--- src/rtl/path_chk_pkg.sv ---
// path_chk_pkg: shared FSM state, default bus addresses and node type for the path node checker
package path_chk_pkg;
  typedef enum logic [1:0] {LOAD, RUN, DONE} state_t;
  localparam logic [31:0] NODE_ADDR_DEF = 32'h0200_0008;
  localparam logic [31:0] DONE_ADDR_DEF = 32'h0200_000C;
  localparam int NODE_W_DEF = 5;
  typedef logic [NODE_W_DEF-1:0] node_t;
endpackage

--- src/rtl/path_node_table.sv ---
// path_node_table: W x DEPTH table, one sync write port (clk,we,wa,wd), one combinational read port (ra->rd)
module path_node_table
  import path_chk_pkg::*;
#(
  parameter int W = NODE_W_DEF,
  parameter int DEPTH = 32,
  localparam int AW = $clog2(DEPTH)
) (
  input  logic          clk,
  input  logic          we,
  input  logic [AW-1:0] wa,
  input  logic [W-1:0]  wd,
  input  logic [AW-1:0] ra,
  output logic [W-1:0]  rd
);
  logic [W-1:0] mem [DEPTH];
  always_ff @(posedge clk) if (we) mem[wa] <= wd;
  assign rd = mem[ra];
endmodule

--- config.mk ---
export PLATFORM = asap7
export DESIGN_NAME = path_node_table
export DESIGN_NICKNAME = d
export VERILOG_FILES = /design/src/rtl/path_chk_pkg.sv /design/src/rtl/path_node_table.sv
export SDC_FILE = /design/constraint.sdc
export NUM_CORES = 1
export LEC_CHECK = 0
export BUFFER_PORTS_ARGS = -buffer_cell BUFx2_ASAP7_75t_R
export CORE_AREA = 3 3 17.3 17.5
export CORNER = BC
export CTS_CLUSTER_DIAMETER = 50
export DETAILED_ROUTE_END_ITERATION = 10
export DIE_AREA = 0 0 20.3 20.5
export GPL_TIMING_DRIVEN = 0
export PLACE_DENSITY_LB_ADDON = 0.08
export SYNTH_ARGS = -nofsm -noshare
export SYNTH_HDL_FRONTEND = slang
export SYNTH_SLANG_ARGS = --single-unit
--- constraint.sdc ---
# times in ps, capacitances in fF
create_clock -name clk -period 130 [get_ports clk]
set_input_delay 6.5 -clock clk [delete_from_list [all_inputs] [get_ports clk]]
set_output_delay 6.5 -clock clk [all_outputs]
set_load 0.5 [all_outputs]
==> results.ini, run 1 <==
[cells_and_area]
largest_reg_flops = 160
layout_common_cells = NAND2x1 (195), DFFHQNx1 (160), OA21x2 (127)
fin_area_sq_um = 125
final_layout_size_suffix_gt1_share_pct = 35.6
top_regs = mem x160
fin_cells = 1062
regMostFlops = mem
layout_commonest_cell = NAND2x1
fin_nets = 962
areaGrowthSynthToFinish_pct = 12.8
num_antenna_cells = 0

[sta]
hold-worst-slack_ps = 5.18
finalCritPeriodShare_pct = 177
hold_violations = 0
setup_viol = 5
setup_tns_ps = -483
rsz0062_at_grt = yes
slew_headroom_pct = 77.1
final_max_slew_viol_count = 0
period_minus_slack_ps = 230
tightest_slew_ps = 73.4
skew_ps = 0
fin_ws_ps = -99.6
max_freq_mhz = 4360

[worst_hold_path]
holdPathEnd = mem[20][4]$_DFFE_PP_
hold_start = wa[4]
min_path_cells = 5
hp-class = in2reg

[clock_tree]
cts_buffer_depth = 2
cts_buffers = 17
htreeDepth = 4
cts_tree = built
clk_latency_ps = 62
clock-sinks = 160
clk_pin_slew_ps = 15
root_buffer = BUFx4

[routing]
vias = 8035
firstDrtPassIters = 4
drtIter0Drc = 234
drtAntennaViolNets = 0
routed_wl_mm = 2.58
wire_per_inst_um = 2.43
viasPerCell = 7.57
drc = 0

[synthesis]
synthSimpleGateAreaFrac_pct = 25.3
synth_comb_area_leader = compound AO/OA/AOI/OAI gates
synth_area_sq_um = 111
synth-xor-area-share_pct = 0
ys_warn_count = 1
synth_adder_area_share_pct = 0
netlist-cell-type-count = 26
synth_compound_area_share_pct = 25.7
synthCells = 876
synth_seq_area_share_pct = 42.2
yosys_register_bits = 160
synth_fp_nets = 893
avgSynthCellArea_sq_um = 0.126

[global_routing]
grt-ovfl-total = 0
track_usage_pct = 7.45
grt_pass1_wl_mm = 3.87
grt_max_degree = 17
grt_pass1_vias = 7247

[worst_setup_path]
r2r_cells = 3
reg2reg_slack_ps = 42
cp-start-kind = flop
critical_path_class = reg2out
rr_startpoint = mem[26][1]$_DFFE_PP_
required_ps = 124
worstReg2RegEnd = mem[26][1]$_DFFE_PP_
end_kind = output port
worstPathArrival_ps = 223
path_max_fanout = 2

[pwr]
p_switching_mw = 1.58
swShare_pct = 25.7
comb_power_share_pct = 21.3
leakagePower_nw = 80.6
internal-power_mw = 4.58
ir_drop_v = 0.0144
pwr_density_cell_mw_per_mm2 = 49400
clock_power_share_pct = 33.9
power_frac_seq_pct = 44.8

[placement]
hpwl_mm = 1.87
dp.cells = 999
port_buffers = 19
dpl_cell_area_sq_um = 116
gp_congestion = 0.613

[floorplanning]
die_w_um = 20.3
fp.coreArea_sq_um = 200
die_area_sq_um = 416
num_io_pins = 22
die_h_um = 20.5
initial_core_util_pct = 55.3
core.rowCount = 52

[outcome]
violations = negative setup slack
status = finished with violations

[run]
cap_violations = 0

per-layer routing:
metal	routed length, um	GRT usage [%]	part of all wire [%]	vias up
M1	-	-	-	3082
M2	1020	17.3	39	4420
M3	1250	15.1	48	489
M4	254	1.67	9.8	44
M5	63	1.99	2.4	0
M6	0	0	0	0
M7	0	0	0	-
cell families after synthesis:
kind of cell	count (synthesis)
buf+inv	118
simple gates	318
flops	160
compound gates	280
per-stage QoR:
stage	setup WS (ps)	power, mW	util, %
5_1_grt	-107	6.29	62.3
3_5_place_dp	-60.0	4.07	57.9
6_report	-99.6	6.16	62.3
2_1_floorplan	-6.16	3.91	-
4_1_cts	-99.4	6.16	62.3
3_3_place_gp	-60.0	4.06	57.9
final cells by class:
type                       instances  area (sq um)
buffer                            62          5.96
clock buffer                      26          5.89
clock inverter                     6         0.569
fill                            1023          75.4
inverter                          56          2.49
multi-input combinational        598          56.3
sequential                       160          46.7
tap                              104          3.03
timing repair buffer              50          3.82
critical path, cell delays in order, from the launching register on:
cell	delay [ps]
DFFHQNx1	42
NAND2x1	8
OA211x2	28
AO21x1	17
OA211x2	25
OR4x1	25
BUFx3	14
power by group through the flow:
stage	sequential, mW	combinational [mW]	clock, mW
after global placement	2.82	1.24	0
after detailed placement	2.82	1.25	0
after global routing	2.78	1.36	2.15
after floorplan	2.80	1.11	0
after CTS	2.76	1.30	2.09
final	2.76	1.31	2.09
synth_stat cells, drive strengths merged:
master / count / area, sq um
NAND2: 195 / 17.1
DFFHQN: 160 / 46.7
OA21: 127 / 13.0
AO21: 102 / 8.92
BUF: 62 / 5.13
INV: 56 / 2.49
AND3: 44 / 3.85
NOR2: 38 / 3.32
OA211: 28 / 3.27
OR2: 14 / 1.22
AO33: 13 / 1.90
AND2: 12 / 1.05
OR3: 7 / 0.612
OR4: 6 / 0.612
OAI21: 5 / 0.583
AO222: 2 / 0.350
AND4: 1 / 0.102
AO22: 1 / 0.131
AOI21: 1 / 0.117
AOI22: 1 / 0.146
OR5: 1 / 0.117
worst max path at each step:
| stage | start | depth (start not counted) | end | slack [ps] |
|---|---|---|---|---|
| 6_report | mem[26][1]$_DFFE_PP_ | 6 | rd[1] | -100 |
| 5_1_grt | mem[26][1]$_DFFE_PP_ | 6 | rd[1] | -107 |
| 3_3_place_gp | ra[2] | 8 | rd[4] | -60 |
| 2_1_floorplan | mem[31][0]$_DFFE_PP_ | 5 | rd[0] | -6 |
| 4_1_cts | mem[26][1]$_DFFE_PP_ | 6 | rd[1] | -99 |
| 3_5_place_dp | ra[2] | 8 | rd[3] | -60 |
what timing repair did:
action | CTS | global route
setup buffers | 7 | 0
pin swaps | 4 | 1
endpoints found under the setup margin | 5 | 5
resized for setup | 5 | 0
hold buffers | 24 | 0
cloned | 0 | 0
endpoints found under the hold margin | 160 | 0
Power figures use the tool's default switching activity.
==> run 2, diff against run 1 <==
--- a/config.mk
+++ b/config.mk
@@ -12,7 +12,8 @@
 export DETAILED_ROUTE_END_ITERATION = 10
 export DIE_AREA = 0 0 20.3 20.5
 export GPL_TIMING_DRIVEN = 0
-export PLACE_DENSITY_LB_ADDON = 0.08
+export PLACE_DENSITY_LB_ADDON = 0.3
+export RECOVER_POWER = 50
 export SYNTH_ARGS = -nofsm -noshare
 export SYNTH_HDL_FRONTEND = slang
 export SYNTH_SLANG_ARGS = --single-unit
==> run 2 against run 1 <==
Net effect:
- the run still ends with negative setup slack unresolved
- global-route usage down 0.21 points
- fmax up 0.60%
- combinational power about the same
- clock-buffer cell count up 2
- final area about the same
- sequential power about the same
- utilization about the same
- first-iteration DRC count down 31%
- setup slack better by 1.4 ps
- highest routed layer unchanged
==> results.ini, run 2 (synthesis results as in run 1) <==
[placement]
port_buffers = 19  ; unchanged
hpwl_mm = 1.77  ; was 1.87 mm
preCtsSetupSlack_ps = -61.1  ; was -60.0 ps
dpl_cell_area_sq_um = 116  ; unchanged
gp_congestion = 0.602  ; was 0.613

[cells_and_area]
fin_nets = 965  ; was 962
fin_area_sq_um = 125  ; about the same
layout_common_cells = NAND2x1 (195), DFFHQNx1 (160), OA21x2 (127)  ; unchanged
final_layout_size_suffix_gt1_share_pct = 35.7  ; was 35.6%
seq_area_sq_um = 46.7  ; unchanged
multi_input_area_sq_um = 56.3  ; unchanged
top_regs = mem x160  ; unchanged
regMostFlops = mem  ; unchanged
areaGrowthSynthToFinish_pct = 12.8  ; about the same
num_antenna_cells = 0  ; unchanged
final.fill_count = 1063  ; was 1,023
layout_commonest_cell = NAND2x1  ; unchanged
largest_reg_flops = 160  ; unchanged

[sta]
tightest_slew_ps = 72.6  ; was 73.4 ps
slew_headroom_pct = 77.3  ; was 77.1%
skew_ps = 0  ; unchanged
rsz0062_at_grt = yes  ; unchanged
hold_violations = 0  ; unchanged
setup_tns_ps = -481  ; was -483 ps
finalCritPeriodShare_pct = 176  ; was 177%
period_minus_slack_ps = 228  ; was 230 ps
setup_viol = 5  ; unchanged
fin_ws_ps = -98.2  ; was -99.6 ps
final_max_slew_viol_count = 0  ; unchanged
max_freq_mhz = 4380  ; was 4360 MHz
hold-worst-slack_ps = 3.54  ; was 5.18 ps

[global_routing]
grt.m2_usage_pct = 16.5  ; was 17.3%
busiest_layer = M2  ; unchanged
m4_usage_pct = 2.47  ; was 1.67%
grt_pass1_wl_mm = 3.76  ; was 3.87 mm
grt_use_m3_pct = 14.2  ; was 15.1%
track_usage_pct = 7.23  ; was 7.45%
grt_max_degree = 17  ; unchanged
grt_pass1_vias = 6909  ; was 7,247
grt-ovfl-total = 0  ; unchanged

[floorplanning]
num_io_pins = 22  ; unchanged
die_w_um = 20.3  ; unchanged
core.rowCount = 52  ; unchanged
die_area_sq_um = 416  ; unchanged
die_h_um = 20.5  ; unchanged
initial_core_util_pct = 55.3  ; unchanged
fp.coreArea_sq_um = 200  ; unchanged

[worst_setup_path]
cp-start-kind = flop  ; unchanged
critical_path_class = reg2out  ; unchanged
max_stage_delay_ps = 44  ; was 42 ps
reg2reg_slack_ps = 39  ; was 42 ps
crit_family = compound AO/OA/AOI/OAI gates  ; unchanged
crit_slowest_cell = DFFHQNx1  ; unchanged
path_max_fanout = 2  ; unchanged
worstPathArrival_ps = 222  ; was 223 ps
end_kind = output port  ; unchanged
path_cells = NAND2x1 > OA211x2 > AO21x1 > OA21x2 > OR4x1 > BUFx3  ; was NAND2x1 > OA211x2 > AO21x1 > OA211x2 > OR4x1 > BUFx3
cp.buffers_inverters = 1  ; unchanged
required_ps = 124  ; about the same

[run]
cap_violations = 0  ; unchanged

[clock_tree]
cts_buffers = 17  ; unchanged
clk_latency_ps = 62  ; about the same
clk_pin_slew_ps = 14  ; was 15 ps
cts_buffer_depth = 2  ; unchanged
cts_tree = built  ; unchanged
htreeDepth = 4  ; unchanged
clock-sinks = 160  ; unchanged
root_buffer = BUFx4  ; unchanged

[outcome]
status = finished with violations  ; unchanged
violations = negative setup slack  ; unchanged

[routing]
m4WireLength_um = 278  ; was 254 um
wl_m2_um = 983  ; was 1.02 mm
drtIter0Drc = 161  ; was 234
wire_per_inst_um = 2.36  ; was 2.43 um
vias = 7887  ; was 8,035
routed_wl_mm = 2.51  ; was 2.58 mm
m3_length_mm = 1.19  ; was 1.25 mm
firstDrtPassIters = 4  ; unchanged
drc = 0  ; unchanged
viasPerCell = 7.41  ; was 7.57
drtAntennaViolNets = 0  ; unchanged

[pwr]
total_power_mw = 6.13  ; was 6.16 mW
pwr_density_cell_mw_per_mm2 = 49100  ; was 49,400 mW/mm^2
leakagePower_nw = 80.6  ; about the same
ir_drop_v = 0.0153  ; was 0.0144 V

[worst_hold_path]
hp-class = in2reg  ; unchanged

-- run 2: cell count changes in the layout (fill, tap and decap cells not counted) --
cell / previous run / this run
BUFx2: 86 / 89
INVx3: 3 / 2
INVx5: 0 / 1
BUFx12: 2 / 4
INVx6: 3 / 0
BUFx24: 4 / 3
BUFx4f: 4 / 5
-- run 2: worst register-to-register path, stage by stage (launching register included) --
cell,delay [ps]
DFFHQNx1,41
BUFx2,18
NAND2x1,9
OA21x2,17
-- run 2: worst paths after layout --
| check | from | end | cells past startpoint |
|---|---|---|---|
| worst max register to register | mem[20][2]$_DFFE_PP_ | mem[20][2]$_DFFE_PP_ | 3 |
| worst max-delay path | mem[23][0]$_DFFE_PP_ | rd[0] | 6 |
| worst min-delay path | wa[2] | mem[20][4]$_DFFE_PP_ | 4 |
| worst min register to register | mem[30][2]$_DFFE_PP_ | mem[30][2]$_DFFE_PP_ | 1 |
-- run 2: timing repair --
item | 4_1_cts | 5_1_grt
resized for setup | 5 | 0
setup endpoints to repair | 5 | 5
endpoints found under the hold margin | 160 | 0
setup buffers | 12 | 1
hold buffers | 21 | 0
pin swaps | 3 | 4
-- run 2: power by group --
part / internal [mW] / leakage (nW) / switching (mW)
clock: 1.32 / 5.97 / 0.734
combinational: 0.781 / 51.3 / 0.535
sequential: 2.50 / 23.3 / 0.265
total: 4.59 / 80.6 / 1.53
-- run 2: per-stage QoR --
step           cells  util (%)
4_1_cts         1063      62.3
3_5_place_dp     999      57.9
6_report        1064      62.3
3_3_place_gp     999      57.9
2_1_floorplan    876         -
5_1_grt         1064      62.3
-- run 2: metal layers --
layer,part of all wire (%),vias to the layer above
M5,2.5,0
M3,47,474
M2,39,4291
M7,0,-
M4,11,35
M1,-,3087
M6,0,0
-- run 2: layout make-up --
type	count	share of cell area, %
timing repair buffer	53	3.24
clock buffer	28	4.84
buffer	62	4.78
tap	104	2.43
clock inverter	3	0.199
sequential	160	37.4
inverter	56	2.00
multi-input combinational	598	45.1
==> run 3, diff against run 2 <==
--- a/config.mk
+++ b/config.mk
@@ -6,11 +6,15 @@
 export NUM_CORES = 1
 export LEC_CHECK = 0
 export BUFFER_PORTS_ARGS = -buffer_cell BUFx2_ASAP7_75t_R
-export CORE_AREA = 3 3 17.3 17.5
+export CELL_PAD_IN_SITES_DETAIL_PLACEMENT = 1
+export CELL_PAD_IN_SITES_GLOBAL_PLACEMENT = 1
+export CORE_AREA = 3 3 18.7 18.9
 export CORNER = BC
+export CTS_BUF_LIST = BUFx4_ASAP7_75t_R
 export CTS_CLUSTER_DIAMETER = 50
+export CTS_CLUSTER_SIZE = 14
 export DETAILED_ROUTE_END_ITERATION = 10
-export DIE_AREA = 0 0 20.3 20.5
+export DIE_AREA = 0 0 21.7 21.9
 export GPL_TIMING_DRIVEN = 0
 export PLACE_DENSITY_LB_ADDON = 0.3
 export RECOVER_POWER = 50
==> run 3 against run 2 <==
Net effect:
- the flow still finishes with violations (negative setup slack)
- fmax is 0.89% higher
- first-iteration DRC count is 12% higher
- final cell count is 0.85% higher
- utilization is 13 points lower
- non-clock buffer count is 4 lower
- via count is 0.76% higher
- register-to-register slack worse by 9 ps
- routed wire length is 8.4% higher
- global-route usage is 0.41 points lower
- clock skew stayed put
- critical path type unchanged
- largest cell class unchanged
==> results.ini, run 3 (synthesis results as in run 1) <==
[outcome]
status = finished with violations  ; unchanged
violations = negative setup slack  ; unchanged

[cells_and_area]
largest_reg_flops = 160  ; unchanged
fin_area_sq_um = 122  ; was 125 sq um
final_layout_size_suffix_gt1_share_pct = 35.5  ; was 35.7%
areaGrowthSynthToFinish_pct = 10.3  ; was 12.8%
num_antenna_cells = 0  ; unchanged
regMostFlops = mem  ; unchanged
fin_nets = 961  ; was 965
layout_commonest_cell = NAND2x1  ; unchanged
top_regs = mem x160  ; unchanged
postLayoutCoreUtil_pct = 49.7  ; was 62.3%
layout_common_cells = NAND2x1 (195), DFFHQNx1 (160), OA21x2 (127)  ; unchanged

[sta]
tightest_slew_ps = 77.9  ; was 72.6 ps
hold_violations = 0  ; unchanged
rsz0062_at_grt = yes  ; unchanged
max_freq_mhz = 4420  ; was 4380 MHz
fin_ws_ps = -96.2  ; was -98.2 ps
setup_viol = 5  ; unchanged
period_minus_slack_ps = 226  ; was 228 ps
skew_ps = 0  ; unchanged
finalCritPeriodShare_pct = 174  ; was 176%
final_max_slew_viol_count = 0  ; unchanged
slew_headroom_pct = 75.7  ; was 77.3%

[floorplanning]
initial_core_util_pct = 45.1  ; was 55.3%
fp.coreArea_sq_um = 245  ; was 200 sq um
core.rowCount = 58  ; was 52
die_w_um = 21.7  ; was 20.3 um
num_io_pins = 22  ; unchanged
die_h_um = 21.9  ; was 20.5 um
die_area_sq_um = 475  ; was 416 sq um

[routing]
routed_wl_mm = 2.72  ; was 2.51 mm
m4WireLength_um = 189  ; was 278 um
wl_m2_mm = 1.17  ; was 983 um
vias = 7947  ; was 7,887
drtAntennaViolNets = 0  ; unchanged
drc = 0  ; unchanged
firstDrtPassIters = 4  ; unchanged
top_layer = M5  ; unchanged
drtIter0Drc = 180  ; was 161
m3_length_mm = 1.31  ; was 1.19 mm
wire_per_inst_um = 2.54  ; was 2.36 um
viasPerCell = 7.41  ; about the same

[clock_tree]
clk_latency_ps = 58  ; was 62 ps
clk_pin_slew_ps = 21  ; was 14 ps
root_buffer = BUFx4  ; unchanged
cts_buffer_depth = 2  ; unchanged
htreeDepth = 4  ; unchanged
cts_tree = built  ; unchanged
cts_buffers = 17  ; unchanged
clock-sinks = 160  ; unchanged

[run]
cap_violations = 0  ; unchanged

[worst_setup_path]
crit_top_cell = OA211x2
worstPathArrival_ps = 220  ; was 222 ps
end_kind = output port  ; unchanged
path_cells = NAND2x1 > OA211x2 > AO21x1 > OA211x2 > OR4x1 > BUFx3  ; was NAND2x1 > OA211x2 > AO21x1 > OA21x2 > OR4x1 > BUFx3
critical_path_class = reg2out  ; unchanged
required_ps = 124  ; about the same
cp-start-kind = flop  ; unchanged
max_stage_delay_ps = 43  ; was 44 ps
path_max_fanout = 2  ; unchanged
crit_slowest_cell = DFFHQNx1  ; unchanged

[pwr]
leakagePower_nw = 76.6  ; was 80.6 nW
ir_drop_v = 0.0104  ; was 0.0153 V
pwr_density_cell_mw_per_mm2 = 42500  ; was 49,100 mW/mm^2

[global_routing]
grt_pass1_wl_mm = 4.09  ; was 3.76 mm
track_usage_pct = 6.83  ; was 7.23%
grt-ovfl-total = 0  ; unchanged
grt_max_degree = 17  ; unchanged
grt_pass1_vias = 7362  ; was 6,909

[placement]
port_buffers = 19  ; unchanged
dpl_cell_area_sq_um = 116  ; about the same
gp_congestion = 0.589  ; was 0.602
hpwl_mm = 1.97  ; was 1.77 mm

[worst_hold_path]
hp-class = in2reg  ; unchanged

-- run 3: cell types whose count changed in the layout (fill, tap and decap cells not counted), sizes merged --
cell and change:
CKINVDC +2, INV +8, BUF -13
-- run 3: worst paths after layout --
check                               to  cells after the start            startpoint  slack, ps
setup / recovery                 rd[0]                      6  mem[26][0]$_DFFE_PP_        -96
hold / removal    mem[21][2]$_DFFE_PP_                      5                 wd[2]          3
setup reg to reg  mem[26][1]$_DFFE_PP_                      4  mem[26][1]$_DFFE_PP_         30
hold reg to reg   mem[30][2]$_DFFE_PP_                      1  mem[30][2]$_DFFE_PP_         37
-- run 3: final cells by class --
cell class	instances	area [sq um]
multi-input cells	598	56.3
well taps	116	3.38
inverters	56	2.49
clock inverters	13	1.50
repair buffers	49	3.73
fillers	1658	123
flip-flops and latches	160	46.7
plain buffers	62	5.96
clock buffers	19	1.94
-- run 3: routing by layer --
metal | vias to the layer above | global-route usage, %
M1 | 3080 | -
M2 | 4507 | 16.3
M3 | 318 | 13.6
M4 | 42 | 1.69
M5 | 0 | 1.35
M6 | 0 | 0
M7 | - | 0
-- run 3: power by group --
group | internal [mW] | switching, mW
sequential | 2.48 | 0.265
clock | 0.407 | 0.725
combinational | 0.773 | 0.534
total | 3.66 | 1.52
-- run 3: critical path, delay by kind of cell (launching register included) --
kind,cells,cell delay [ps]
AO/OA/AOI/OAI,3,69
flip-flops,1,43
AND/OR/NAND/NOR,2,34
buffers and inverters,1,14
-- run 3: through the flow --
step	cells	total power, mW	hold slack [ps]	setup WS [ps]	TNS, ps
2_1_floorplan	876	3.91	17.8	-6.16	-28.4
6_report	1073	5.18	3.18	-96.2	-470
4_1_cts	1071	5.19	0.164	-96.5	-472
3_3_place_gp	1011	4.06	36.2	-65.5	-3580
5_1_grt	1073	5.33	0.935	-103	-511
3_5_place_dp	1011	4.07	36.5	-65.9	-3785
-- run 3: repair_timing --
action / CTS / global route
pin swaps: 3 / 4
endpoints found under the setup margin: 5 / 5
setup buffers: 8 / 2
gates resized for setup: 5 / 0
hold endpoints to repair: 148 / 0
hold buffers: 20 / 0
